## src/rtl/rf_decode_pkg.sv

```systemverilog
// Shared definitions for the register-file decode stage: FSM encoding,
// opcode constants, instruction field positions and default widths.
package rf_decode_pkg;

  localparam int DATA_WIDTH_DEF     = 32;
  localparam int REG_ADDR_WIDTH_DEF = 5;
  localparam int INSTR_WIDTH        = 32;

  localparam int OPCODE_WIDTH = 6;
  localparam int FUNCT_WIDTH  = 6;
  localparam int SHAMT_WIDTH  = 5;
  localparam int IMM_WIDTH    = 16;

  localparam int OPCODE_LSB = 26;
  localparam int RS_LSB     = 21;
  localparam int RT_LSB     = 16;
  localparam int RD_LSB     = 11;
  localparam int SHAMT_LSB  = 6;
  localparam int FUNCT_LSB  = 0;
  localparam int IMM_LSB    = 0;

  localparam logic [OPCODE_WIDTH-1:0] OPC_RTYPE = 6'h00;
  localparam logic [OPCODE_WIDTH-1:0] OPC_JAL   = 6'h03;

  typedef enum logic [1:0] {
    ST_IDLE = 2'd0,
    ST_READ = 2'd1,
    ST_OUT  = 2'd2
  } state_t;

endpackage

```

## src/rtl/rf_decode_stage_instr_field_decode.sv

```systemverilog
// Combinational field extractor: source/destination registers, sign-extended
// immediate, opcode, funct and shift amount of a 32-bit instruction.
module instr_field_decode
  import rf_decode_pkg::*;
#(
  parameter int DATA_WIDTH     = DATA_WIDTH_DEF,
  parameter int REG_ADDR_WIDTH = REG_ADDR_WIDTH_DEF
) (
  input  logic [INSTR_WIDTH-1:0]    instr,
  output logic [REG_ADDR_WIDTH-1:0] rs,
  output logic [REG_ADDR_WIDTH-1:0] rt,
  output logic [REG_ADDR_WIDTH-1:0] dest,
  output logic [DATA_WIDTH-1:0]     imm,
  output logic [OPCODE_WIDTH-1:0]   opcode,
  output logic [FUNCT_WIDTH-1:0]    funct,
  output logic [SHAMT_WIDTH-1:0]    shamt
);

  assign opcode = instr[OPCODE_LSB +: OPCODE_WIDTH];
  assign rs     = instr[RS_LSB +: REG_ADDR_WIDTH];
  assign rt     = instr[RT_LSB +: REG_ADDR_WIDTH];
  assign funct  = instr[FUNCT_LSB +: FUNCT_WIDTH];
  assign shamt  = instr[SHAMT_LSB +: SHAMT_WIDTH];
  assign imm    = {{(DATA_WIDTH-IMM_WIDTH){instr[IMM_LSB+IMM_WIDTH-1]}},
                   instr[IMM_LSB +: IMM_WIDTH]};

  // R-type writes rd, jal links into the all-ones register, the rest write rt.
  always_comb begin
    dest = rt;
    if (opcode == OPC_RTYPE) begin
      dest = instr[RD_LSB +: REG_ADDR_WIDTH];
    end else if (opcode == OPC_JAL) begin
      dest = '1;
    end
  end

endmodule

```

## src/rtl/rf_decode_stage.sv

```systemverilog
// Decode stage in front of the 32x32 register file: sequences the read ports,
// latches operands for execute and passes writebacks through to the write port.
// Optional feature macro: DECODE_ZERO_REG_EN (register 0 hardwired to zero).
module rf_decode_stage
  import rf_decode_pkg::*;
#(
  parameter int DATA_WIDTH     = DATA_WIDTH_DEF,
  parameter int REG_ADDR_WIDTH = REG_ADDR_WIDTH_DEF
) (
  input  logic                      clk,
  input  logic                      rst_n,
  input  logic [INSTR_WIDTH-1:0]    instr,
  input  logic                      instr_valid,
  output logic                      instr_ready,
  input  logic                      wb_valid,
  output logic                      wb_ready,
  input  logic [REG_ADDR_WIDTH-1:0] wb_addr,
  input  logic [DATA_WIDTH-1:0]     wb_data,
  output logic [REG_ADDR_WIDTH-1:0] rf_addr_r1,
  output logic [REG_ADDR_WIDTH-1:0] rf_addr_r2,
  output logic [REG_ADDR_WIDTH-1:0] rf_addr_w,
  output logic [DATA_WIDTH-1:0]     rf_data_w,
  output logic                      rf_read,
  output logic                      rf_write,
  input  logic [DATA_WIDTH-1:0]     rf_data_r1,
  input  logic [DATA_WIDTH-1:0]     rf_data_r2,
  output logic                      op_valid,
  input  logic                      op_ready,
  output logic [DATA_WIDTH-1:0]     op_rs_data,
  output logic [DATA_WIDTH-1:0]     op_rt_data,
  output logic [DATA_WIDTH-1:0]     op_imm,
  output logic [REG_ADDR_WIDTH-1:0] op_dest,
  output logic [OPCODE_WIDTH-1:0]   op_opcode,
  output logic [FUNCT_WIDTH-1:0]    op_funct,
  output logic [SHAMT_WIDTH-1:0]    op_shamt
);

  state_t                    state;
  logic [INSTR_WIDTH-1:0]    instr_q;
  logic                      accept;
  logic [REG_ADDR_WIDTH-1:0] dec_rs;
  logic [REG_ADDR_WIDTH-1:0] dec_rt;
  logic [REG_ADDR_WIDTH-1:0] dec_dest;
  logic [DATA_WIDTH-1:0]     dec_imm;
  logic [OPCODE_WIDTH-1:0]   dec_opcode;
  logic [FUNCT_WIDTH-1:0]    dec_funct;
  logic [SHAMT_WIDTH-1:0]    dec_shamt;
  logic [DATA_WIDTH-1:0]     rs_operand;
  logic [DATA_WIDTH-1:0]     rt_operand;

  instr_field_decode #(
    .DATA_WIDTH     (DATA_WIDTH),
    .REG_ADDR_WIDTH (REG_ADDR_WIDTH)
  ) u_field_decode (
    .instr  (instr_q),
    .rs     (dec_rs),
    .rt     (dec_rt),
    .dest   (dec_dest),
    .imm    (dec_imm),
    .opcode (dec_opcode),
    .funct  (dec_funct),
    .shamt  (dec_shamt)
  );

  // Handshakes are gated by rst_n so both readies read 0 while reset is held.
  assign instr_ready = rst_n & ((state == ST_IDLE) | ((state == ST_OUT) & op_ready));
  assign accept      = instr_valid & instr_ready;
  assign wb_ready    = rst_n & (state != ST_READ);
  assign rf_read     = (state == ST_READ);
  assign op_valid    = (state == ST_OUT);

  assign rf_addr_r1 = dec_rs;
  assign rf_addr_r2 = dec_rt;
  assign rf_addr_w  = wb_addr;
  assign rf_data_w  = wb_data;

`ifdef DECODE_ZERO_REG_EN
  assign rf_write   = wb_valid & wb_ready & (wb_addr != '0);
  assign rs_operand = (dec_rs == '0) ? '0 : rf_data_r1;
  assign rt_operand = (dec_rt == '0) ? '0 : rf_data_r2;
`else
  assign rf_write   = wb_valid & wb_ready;
  assign rs_operand = rf_data_r1;
  assign rt_operand = rf_data_r2;
`endif

  always_ff @(posedge clk or negedge rst_n) begin
    if (!rst_n) begin
      state      <= ST_IDLE;
      instr_q    <= '0;
      op_rs_data <= '0;
      op_rt_data <= '0;
      op_imm     <= '0;
      op_dest    <= '0;
      op_opcode  <= '0;
      op_funct   <= '0;
      op_shamt   <= '0;
    end else begin
      case (state)
        ST_IDLE: begin
          if (accept) begin
            instr_q <= instr;
            state   <= ST_READ;
          end
        end
        ST_READ: begin
          op_rs_data <= rs_operand;
          op_rt_data <= rt_operand;
          op_imm     <= dec_imm;
          op_dest    <= dec_dest;
          op_opcode  <= dec_opcode;
          op_funct   <= dec_funct;
          op_shamt   <= dec_shamt;
          state      <= ST_OUT;
        end
        ST_OUT: begin
          // Operands stay frozen until execute takes them.
          if (op_ready) begin
            if (accept) begin
              instr_q <= instr;
              state   <= ST_READ;
            end else begin
              state <= ST_IDLE;
            end
          end
        end
        default: state <= ST_IDLE;
      endcase
    end
  end

endmodule

```

## config.mk

```make
export PLATFORM = ihp-sg13g2
export DESIGN_NAME = rf_decode_stage
export DESIGN_NICKNAME = d
export VERILOG_FILES = /design/src/rtl/rf_decode_pkg.sv /design/src/rtl/rf_decode_stage_instr_field_decode.sv /design/src/rtl/rf_decode_stage.sv
export SDC_FILE = /design/constraint.sdc
export NUM_CORES = 1
export LEC_CHECK = 0
export ABC_AREA = 0
export BUFFER_PORTS_ARGS = -buffer_cell sg13g2_buf_2
export CORE_MARGIN = 20
export CORE_UTILIZATION = 46
export CTS_CLUSTER_DIAMETER = 60
export DETAILED_ROUTE_END_ITERATION = 10
export GPL_TIMING_DRIVEN = 1
export HOLD_SLACK_MARGIN = 0.12
export PLACE_DENSITY_LB_ADDON = 0.15
export SLEW_MARGIN = 20
export SYNTH_ARGS = -nofsm -noshare
export SYNTH_HDL_FRONTEND = slang
export SYNTH_SLANG_ARGS = --single-unit
```

## constraint.sdc

```tcl
create_clock -name clk -period 1.1 [get_ports clk]
set_input_delay 0.22 -clock clk [delete_from_list [all_inputs] [get_ports clk]]
set_output_delay 0.22 -clock clk [all_outputs]
set_load 0.05 [all_outputs]
```

==> results of run 1 <==
==> per-stage QoR <==
step | hold WS, ps | cells | TNS, ps | instance area (um^2) | setup WS [ps]
2_1_floorplan | 296 | 358 | 0 | 9370 | 28.6
3_3_place_gp | 302 | 571 | 0 | 11300 | 40.9
3_5_place_dp | 304 | 574 | -45.5 | 11300 | -12.4
4_1_cts | 177 | 728 | -291 | 14800 | -106
5_1_grt | 189 | 731 | -693 | 15100 | -126
6_report | 191 | 731 | -229 | 15100 | -74.7
==> where the power goes <==
group	switching, W	internal (W)
registers	0.000542	0.00785
logic	0.00379	0.00260
clock network	0.00174	0.00431
==> state kept, by name, summed over array words and instances, names as in the netlist <==
register / cells
op_dest: 5
op_opcode: 6
op_imm: 16
state: 2
op_rs_data: 32
instr_q: 32
op_rt_data: 32
==> final cells by class <==
class,instances,area [um^2]
sequential,125,6130
clock inverter,3,16.3
clock buffer,49,1500
inverter,2,16.3
timing repair buffer,400,4980
multi-input combinational,152,2480
fill,683,4820
==> cell families (layout without fill, tap and decap cells) <==
kind of cell           after synthesis  after routing  share of synthesized area
AOI/OAI and AO/OA                    7              7                    0.00968
buffers and inverters               81            454                     0.0835
DFF                                125            125                      0.654
muxes                              118            118                      0.229
and+or+nand+nor                     27             27                     0.0248
==> worst max path at each step <==
stage,from,endpoint,slack (ps),depth (start not counted)
2_1_floorplan,state[1]$_DFFE_PN0P_,rf_write,30,4
3_3_place_gp,rst_n,instr_q[6]$_DFFE_PN0P_,40,6
6_report,state[1]$_DFFE_PN0P_,rf_write,-70,4
4_1_cts,state[1]$_DFFE_PN0P_,rf_write,-110,4
5_1_grt,state[1]$_DFFE_PN0P_,rf_write,-130,4
3_5_place_dp,state[0]$_DFFE_PN0P_,op_rs_data[18]$_DFFE_PN0P_,-10,5
==> worst min-delay path: stages <==
cell,delay (ps)
buf_2,60
nand3_1,70
buf_4,130
inv_1,30
==> synth_stat cells, drive strengths merged <==
| master | n | area (um^2) |
|---|---|---|
| nand3 | 1 | 9.07 |
| nor2b | 2 | 21.8 |
| buf | 79 | 766 |
| dfrbpq | 125 | 6120 |
| mux2 | 118 | 2140 |
| nor4 | 1 | 21.8 |
| nand2b | 2 | 18.1 |
| a221oi | 5 | 72.6 |
| and2 | 5 | 45.4 |
| nor2 | 16 | 116 |
| inv | 2 | 16.3 |
| o21ai | 2 | 18.1 |
==> metal layers <==
metal   vias up  GRT usage  share of wire
Metal2     1929      0.246           0.55
Metal1     2018          -              -
Metal3       85      0.153           0.43
Metal4        0    0.00297          0.023
Metal5        -          0              0
==> what timing repair did <==
item | 4_1_cts | 5_1_grt
endpoints found under the setup margin | 35 | 68
gates cloned | 0 | 0
setup buffers | 6 | 3
hold buffers | 97 | 0
resized for setup | 46 | 32
pin swaps | 2 | 1
hold endpoints to repair | 97 | 0
==> results.toml, run 1 <==
[place]
port-buffer-count = 233
gp_congestion = 0.599
hpwlAfterDp_mm = 16.7

[sta]
maxSlewHeadroom = 0.891
timing.final.max_slew_violations = 0
skew_ps = 8.33
worst_slew_pin_slew_ps = 274
fin_crit_sh = 1.07
rsz0062_at_grt = "true"
fin_crit_ps = 1170
drv_fanout = 1
final-hold-violation-count = 0
setup_ws_ps = -74.7
timing.fmax_ghz = 0.851
setup_viol = 8

[cts]
clkTransAtPathRegs_ps = 20
clockBufferDepth = 3
cts-root-buf = "buf_8"
cts_tree = "built"
cts.sinks = 125
cts_max_level = 5
cts_inserted_buffers = 49
insertion_delay_ps = 370

[setup_path]
rrSetupSlack_ps = 80
critPathTopFamily = "simple AND/OR/NAND/NOR gates"
r2r_end = "op_rs_data[12]$_DFFE_PN0P_"
crit_path_cell_trace = "nand2b_2, and2_2, and2_1, buf_8"
start_kind = "register"
r2r_start = "state[1]$_DFFE_PN0P_"
critPathMaxFanout = 3
worst-endpoint-required_ps = 880
max_stage_delay_ps = 180
cp-end-kind = "primary output"
cp_slowest_cell = "dfrbpq_2"
critical_path_buf_inv_count = 1
critical_path_class = "reg2out"
worstPathArrival_ps = 950
rr_worst_depth = 7

[synthesis]
synth.ff_latch_count = 125
synth-seq-area-share = 0.654
synth_nets = 496
yosys_warnings = 1
syn_area_um2 = 9370
synth_area_per_cell_um2 = 26.2
synth_cell_types = 17
postSynthCellCount = 358

[floorplan]
ios = 308
die_area_um2 = 33400
core_um2 = 19900
n_tap_cell = 0
initial_core_util = 0.470
die_w_um = 183
die_y_um = 183
row_count = 37

[drt]
drc = 0
vias_per_cell = 5.52
wl_metal3_mm = 10.9
num_vias = 4032
ant_nets = 0
wl_metal2_mm = 13.8
drt_iter0_markers = 212
dr.pass1.iters = 4
detail_route.wirelength_mm = 25.2
detail_route.wl_per_cell_um = 34.5
wl_metal4_um = 586

[final_layout]
fin_nets = 868
diodes = 0
final_cell_mix = "buf_2 (227), dfrbpq_1 (122), mux2_1 (118), dlygate4sd3_1 (97), buf_8 (52)"
area_growth_syn_to_layout_pct = 61.4
drive_above_1_share = 0.449
final_common_cell = "buf_2"
fin_util = 0.758

[hold_path]
hp-start = "instr_valid"
worstHoldPathCells = 4
hold_path_class = "in2reg"
min_to = "state[0]$_DFFE_PN0P_"

[global_route]
grt_pass1_vias = 4425
grt_pass1_wl_mm = 35.8
grtUsageTotal = 0.0978
grt-ovfl-total = 0
grt_max_degree = 17
grt_antenna_before_repair = 0

[power]
pwr_density_cell_nw_per_um2 = 1380
p_leak_nw = 498
total_power_w = 0.0208
peakVddDrop_mv = 21.5

[outcome]
status = "finished with violations"
violations = "fanout limit, setup timing"

[run]
max-cap-violations = 0
No activity file was read; power rests on OpenSTA's default activity.
==> run 2, diff against run 1 <==
==> constraint.sdc (replaced) <==
create_clock -name clk -period 1.1 [get_ports clk]
set_input_delay 0.055 -clock clk [delete_from_list [all_inputs] [get_ports clk]]
set_output_delay 0.055 -clock clk [all_outputs]
set_load 0.05 [all_outputs]
==> run 2 against run 1 <==
Against the previous run: largest power group unchanged; clock-buffer cell count did not move; maximum frequency rose by 8.1%; setup slack improved by 88 ps; via count rose by 0.37%; die area did not move; sequential power barely moved; the run ends with fanout limit unresolved; design area rose by 0.11%.
==> results.toml, run 2 (synthesized netlist as in run 1, its figures left out) <==
[drt]
vias_per_cell = 5.34
drc = 0
dr.pass1.iters = 4
drt_iter0_markers = 139
detail_route.wl_per_cell_um = 35.2
detail_route.wirelength_mm = 26.7
ant_nets = 0
num_vias = 4047

[final_layout]
fin_nets = 895
fin_cells = 758
final_cell_mix = "buf_2 (240), dlygate4sd3_1 (139), dfrbpq_1 (123), mux2_1 (118), buf_8 (45)"
drive_above_1_share = 0.408
nFillCells = 707
reg_top3 = "instr_q (32), op_rs_data (32), op_rt_data (32)"
diodes = 0
area_growth_syn_to_layout_pct = 61.6
final_common_cell = "buf_2"

[outcome]
violations = "fanout limit"
status = "finished with violations"

[floorplan]
n_tap_cell = 0
die_y_um = 183
ios = 308
initial_core_util = 0.470
die_area_um2 = 33400
row_count = 37
core_um2 = 19900
die_w_um = 183

[setup_path]
r2r_start = "state[1]$_DFFE_PN0P_"
critical_path_class = "reg2out"
cp_slowest_cell = "dfrbpq_2"
worst-endpoint-required_ps = 1040
rr_worst_depth = 6
worstPathArrival_ps = 1030
r2r_end = "op_rs_data[21]$_DFFE_PN0P_"
rrSetupSlack_ps = 40
critPathMaxFanout = 2
start_kind = "register"
crit_path_cell_trace = "nand2b_2, buf_8, and2_1, and2_1, buf_8"
cp-end-kind = "primary output"
max_stage_delay_ps = 180

[sta]
rsz0062_at_grt = "true"
fin_crit_ps = 1090
fin_tns_setup_ps = 0
worst_slew_pin_slew_ps = 254
setup_viol = 0
drv_fanout = 1
maxSlewHeadroom = 0.899
final-hold-violation-count = 0
timing.final.max_slew_violations = 0
fin_crit_sh = 0.987
skew_ps = 5.11
timing.fmax_ghz = 0.921

[power]
swShare = 0.298
p_comb_frac = 0.284
clockPowerShare = 0.300
pwr-share-seq = 0.417
total_power_w = 0.0201
p_leak_nw = 490
switching_power_w = 0.00599
peakVddDrop_mv = 29.1
p_int_w = 0.0141
pwr_density_cell_nw_per_um2 = 1330

[global_route]
grt_pass1_wl_mm = 37.0
grt_antenna_before_repair = 0
grt_max_degree = 17
grtUsageTotal = 0.101
grt-ovfl-total = 0
grt_pass1_vias = 4499

[hold_path]
worstHoldPathCells = 4
min_to = "instr_q[11]$_DFFE_PN0P_"
hp-start = "rst_n"
hold_path_class = "in2reg"

[place]
gp_congestion = 0.593
hpwlAfterDp_mm = 16.6
dp.cells = 563
port-buffer-count = 233

[cts]
clockBufferDepth = 3
cts_max_level = 5
clkTransAtPathRegs_ps = 20
insertion_delay_ps = 360
cts-root-buf = "buf_8"
cts_tree = "built"
cts.sinks = 125
cts_inserted_buffers = 49

[run]
max-cap-violations = 0
[run 2: cell count changes in the layout (fill, tap and decap cells not counted)]
cell           delta
nor2b_2           -1
and2_1            +2
dfrbpq_2          -1
buf_16           -10
dlygate4sd3_1    +42
nor2b_1           +1
and2_2            -2
buf_4            -11
dfrbpq_1          +1
buf_2            +13
buf_8             -7
[run 2: what timing repair did]
action,CTS,global route
gates resized for setup,13,2
hold buffers,125,14
endpoints found under the hold margin,148,14
pin swaps,1,1
gates cloned,0,0
setup endpoints to repair,3,46
setup buffers,5,0
[run 2: per-layer routing]
| layer | wire (um) | global-route usage | up-vias | part of all wire |
|---|---|---|---|---|
| Metal1 | - | - | 2083 | - |
| Metal2 | 15200 | 0.260 | 1926 | 0.57 |
| Metal3 | 11300 | 0.155 | 38 | 0.42 |
| Metal4 | 224 | 0.000674 | 0 | 0.0084 |
| Metal5 | 0 | 0 | - | 0 |
[run 2: final cells by class]
type | count | area (um^2) | area share
timing repair buffer | 427 | 5010 | 0.331
clock buffer | 49 | 1500 | 0.0994
clock inverter | 3 | 16.3 | 0.00108
multi-input combinational | 152 | 2470 | 0.163
sequential | 125 | 6130 | 0.405
inverter | 2 | 16.3 | 0.00108
[run 2: worst max-delay path by stage]
stage / from / to / slack, ps / cells past startpoint
floorplan: state[1]$_DFFE_PN0P_ / rf_write / 190 / 4
global placement: rst_n / op_imm[12]$_DFFE_PN0P_ / 100 / 4
detailed placement: state[0]$_DFFE_PN0P_ / op_rt_data[17]$_DFFE_PN0P_ / 60 / 5
CTS: state[1]$_DFFE_PN0P_ / rf_write / -40 / 5
global route: state[1]$_DFFE_PN0P_ / rf_write / -30 / 5
finish: state[1]$_DFFE_PN0P_ / rf_write / 10 / 5
[run 2: per-stage QoR]
stage                     setup slack, ps   util  area [um^2]  hold WS [ps]
after floorplan                       194      -         9370           152
after global placement                102  0.564        11300           110
after detailed placement             63.1  0.564        11300           110
after CTS                           -40.2  0.748        14900           111
after global routing                -30.9  0.759        15100           160
final                                13.8  0.759        15100           146
[run 2: critical path: cells and delay by family, from the launching register on]
family | cells | cell delay, ps
buffers and inverters | 2 | 180
and+or+nand+nor | 3 | 320
DFF | 1 | 180
[run 2: power groups by stage]
stage | combinational, W | clock (W) | sequential [W]
after floorplan | 0.00195 | 0 | 0.0102
after global placement | 0.00517 | 0 | 0.00838
after detailed placement | 0.00520 | 0 | 0.00839
after CTS | 0.00559 | 0.00601 | 0.00837
after global routing | 0.00591 | 0.00629 | 0.00849
final | 0.00570 | 0.00602 | 0.00837
==> run 3, diff against run 2 <==
Settings changed: BUFFER_PORTS_ARGS -buffer_cell sg13g2_buf_2 to -buffer_cell sg13g2_buf_1, CORE_MARGIN 20 to not set, CTS_CLUSTER_SIZE set to 6.
==> run 3 against run 2 <==
Against the previous run: the flow still finishes with violations (fanout limit); flip-flop and latch count is the same; non-clock buffer count shrank 2; sequential power is essentially flat; clock power is essentially flat; core utilization shrank 2.3 points; design area shrank 3.4%; critical path depth is the same; clock-buffer cell count is the same; final cell count shrank 0.26%; total power shrank 2.3%; global-route usage grew 0.10 points; critical endpoint unchanged; highest routed layer unchanged.
==> results.toml, run 3 (synthesized netlist as in run 1, its figures left out) <==
[floorplan]
die_y_um = 178
core_um2 = 19900
ios = 308
die_area_um2 = 31600
die_w_um = 178
n_tap_cell = 0
row_count = 37
initial_core_util = 0.472

[sta]
rsz0062_at_grt = "true"
final-hold-violation-count = 0
fin_crit_sh = 0.989
skew_ps = 7.12
drv_fanout = 1
maxSlewHeadroom = 0.891
fin_crit_ps = 1090
worst_slew_pin_slew_ps = 274
timing.final.max_slew_violations = 0
setup_viol = 0
timing.fmax_ghz = 0.919
hold-worst-slack_ps = 133
fin_tns_setup_ps = 0

[drt]
wl_metal4_um = 350
wl_metal2_mm = 14.1
dr.pass1.iters = 4
drt_iter0_markers = 226
detail_route.wl_per_cell_um = 33.5
ant_nets = 0
detail_route.wirelength_mm = 25.3
vias_per_cell = 5.34
drc = 0
num_vias = 4038
wl_metal3_mm = 10.9

[global_route]
grt_max_degree = 17
grt_pass1_wl_mm = 35.5
grtUsageTotal = 0.102
grt_antenna_before_repair = 0
grt_pass1_vias = 4481
grt-ovfl-total = 0

[run]
max-cap-violations = 0

[cts]
cts_max_level = 5
cts.sinks = 125
clockBufferDepth = 3
cts_tree = "built"
clkTransAtPathRegs_ps = 20
cts-root-buf = "buf_8"
cts_inserted_buffers = 49
insertion_delay_ps = 360

[setup_path]
start_kind = "register"
worst-endpoint-required_ps = 1040
critical_path_class = "reg2out"
worstPathArrival_ps = 1030
cp-end-kind = "primary output"
critPathMaxFanout = 2
rrSetupSlack_ps = 60

[final_layout]
fin_util = 0.736
fin_nets = 893
final_cell_mix = "buf_1 (264), dlygate4sd3_1 (135), dfrbpq_1 (123), mux2_1 (118), buf_8 (41)"
nFillCells = 741
drive_above_1_share = 0.107
reg_top3 = "instr_q (32), op_rs_data (32), op_rt_data (32)"
final_common_cell = "buf_1"
area_growth_syn_to_layout_pct = 56.1
diodes = 0

[power]
peakVddDrop_mv = 14.0
p_leak_nw = 495
p_int_w = 0.0137
switching_power_w = 0.00592
pwr-share-seq = 0.426
p_comb_frac = 0.267
clockPowerShare = 0.308
swShare = 0.302
pwr_density_cell_nw_per_um2 = 1340

[place]
hpwlAfterDp_mm = 15.7
gp_congestion = 0.572
port-buffer-count = 233

[hold_path]
hold_path_class = "in2async"

[outcome]
violations = "fanout limit"
status = "finished with violations"
## run 3: changes by cell type in the layout (fill, tap and decap cells not counted), sizes merged
cell	previous run	this run
dlygate4sd3	139	135
buf	337	339
## run 3: power groups by stage
stage	Combinational, W	Sequential (W)	Clock (W)
after floorplan	0.00195	0.0102	0
after global placement	0.00475	0.00837	0
after detailed placement	0.00478	0.00837	0
after CTS	0.00517	0.00835	0.00607
after global routing	0.00546	0.00848	0.00630
final	0.00523	0.00836	0.00603
## run 3: worst paths after layout
check                                             endpoint                   start  depth (start not counted)
worst max-delay path                              rf_write    state[1]$_DFFE_PN0P_                          5
worst min-delay path            op_rt_data[19]$_DFFE_PN0P_                   rst_n                          3
worst max register to register  op_rs_data[22]$_DFFE_PN0P_    state[1]$_DFFE_PN0P_                          6
worst min register to register       op_imm[2]$_DFFE_PN0P_  instr_q[2]$_DFFE_PN0P_                          1
max in group asynchronous       op_rt_data[10]$_DFFE_PN0P_                   rst_n                          4
min in group clk                   instr_q[11]$_DFFE_PN0P_                   rst_n                          5
## run 3: layer usage
layer | share of wire | global-route usage | vias up
Metal1 | - | - | 2078
Metal2 | 0.56 | 0.257 | 1914
Metal3 | 0.43 | 0.158 | 46
Metal4 | 0.014 | 0.00315 | 0
Metal5 | 0 | 0 | -
## run 3: cell type report
class | instances | area, um^2 | share of cell area
flip-flops and latches | 125 | 6130 | 0.419
repair buffers | 425 | 4490 | 0.307
inverters | 2 | 16.3 | 0.00112
multi-input cells | 152 | 2470 | 0.169
clock buffers | 49 | 1500 | 0.103
clock inverters | 3 | 16.3 | 0.00112
## run 3: critical path: stages, from the launching register on
cell and delay [ps]:
dfrbpq_2 180, nand2b_2 140, buf_8 90, and2_1 80
and2_1 90, buf_8 90
## run 3: what timing repair did
action | in CTS | in global routing
hold endpoints to repair | 135 | 14
hold buffers | 125 | 10
pin swaps | 1 | 0
gates resized for setup | 6 | 7
setup buffers | 4 | 0
setup endpoints to repair | 3 | 52
## run 3: through the flow
| stage | std cells | area, um^2 | power (W) | setup WS (ps) |
|---|---|---|---|---|
| final | 756 | 14600 | 0.0196 | 11.6 |
| after global routing | 756 | 14600 | 0.0202 | -41.6 |
| after CTS | 746 | 14400 | 0.0196 | -28.7 |
| after detailed placement | 565 | 10800 | 0.0132 | 107 |
| after global placement | 565 | 10800 | 0.0131 | 120 |
| after floorplan | 358 | 9370 | 0.0121 | 194 |
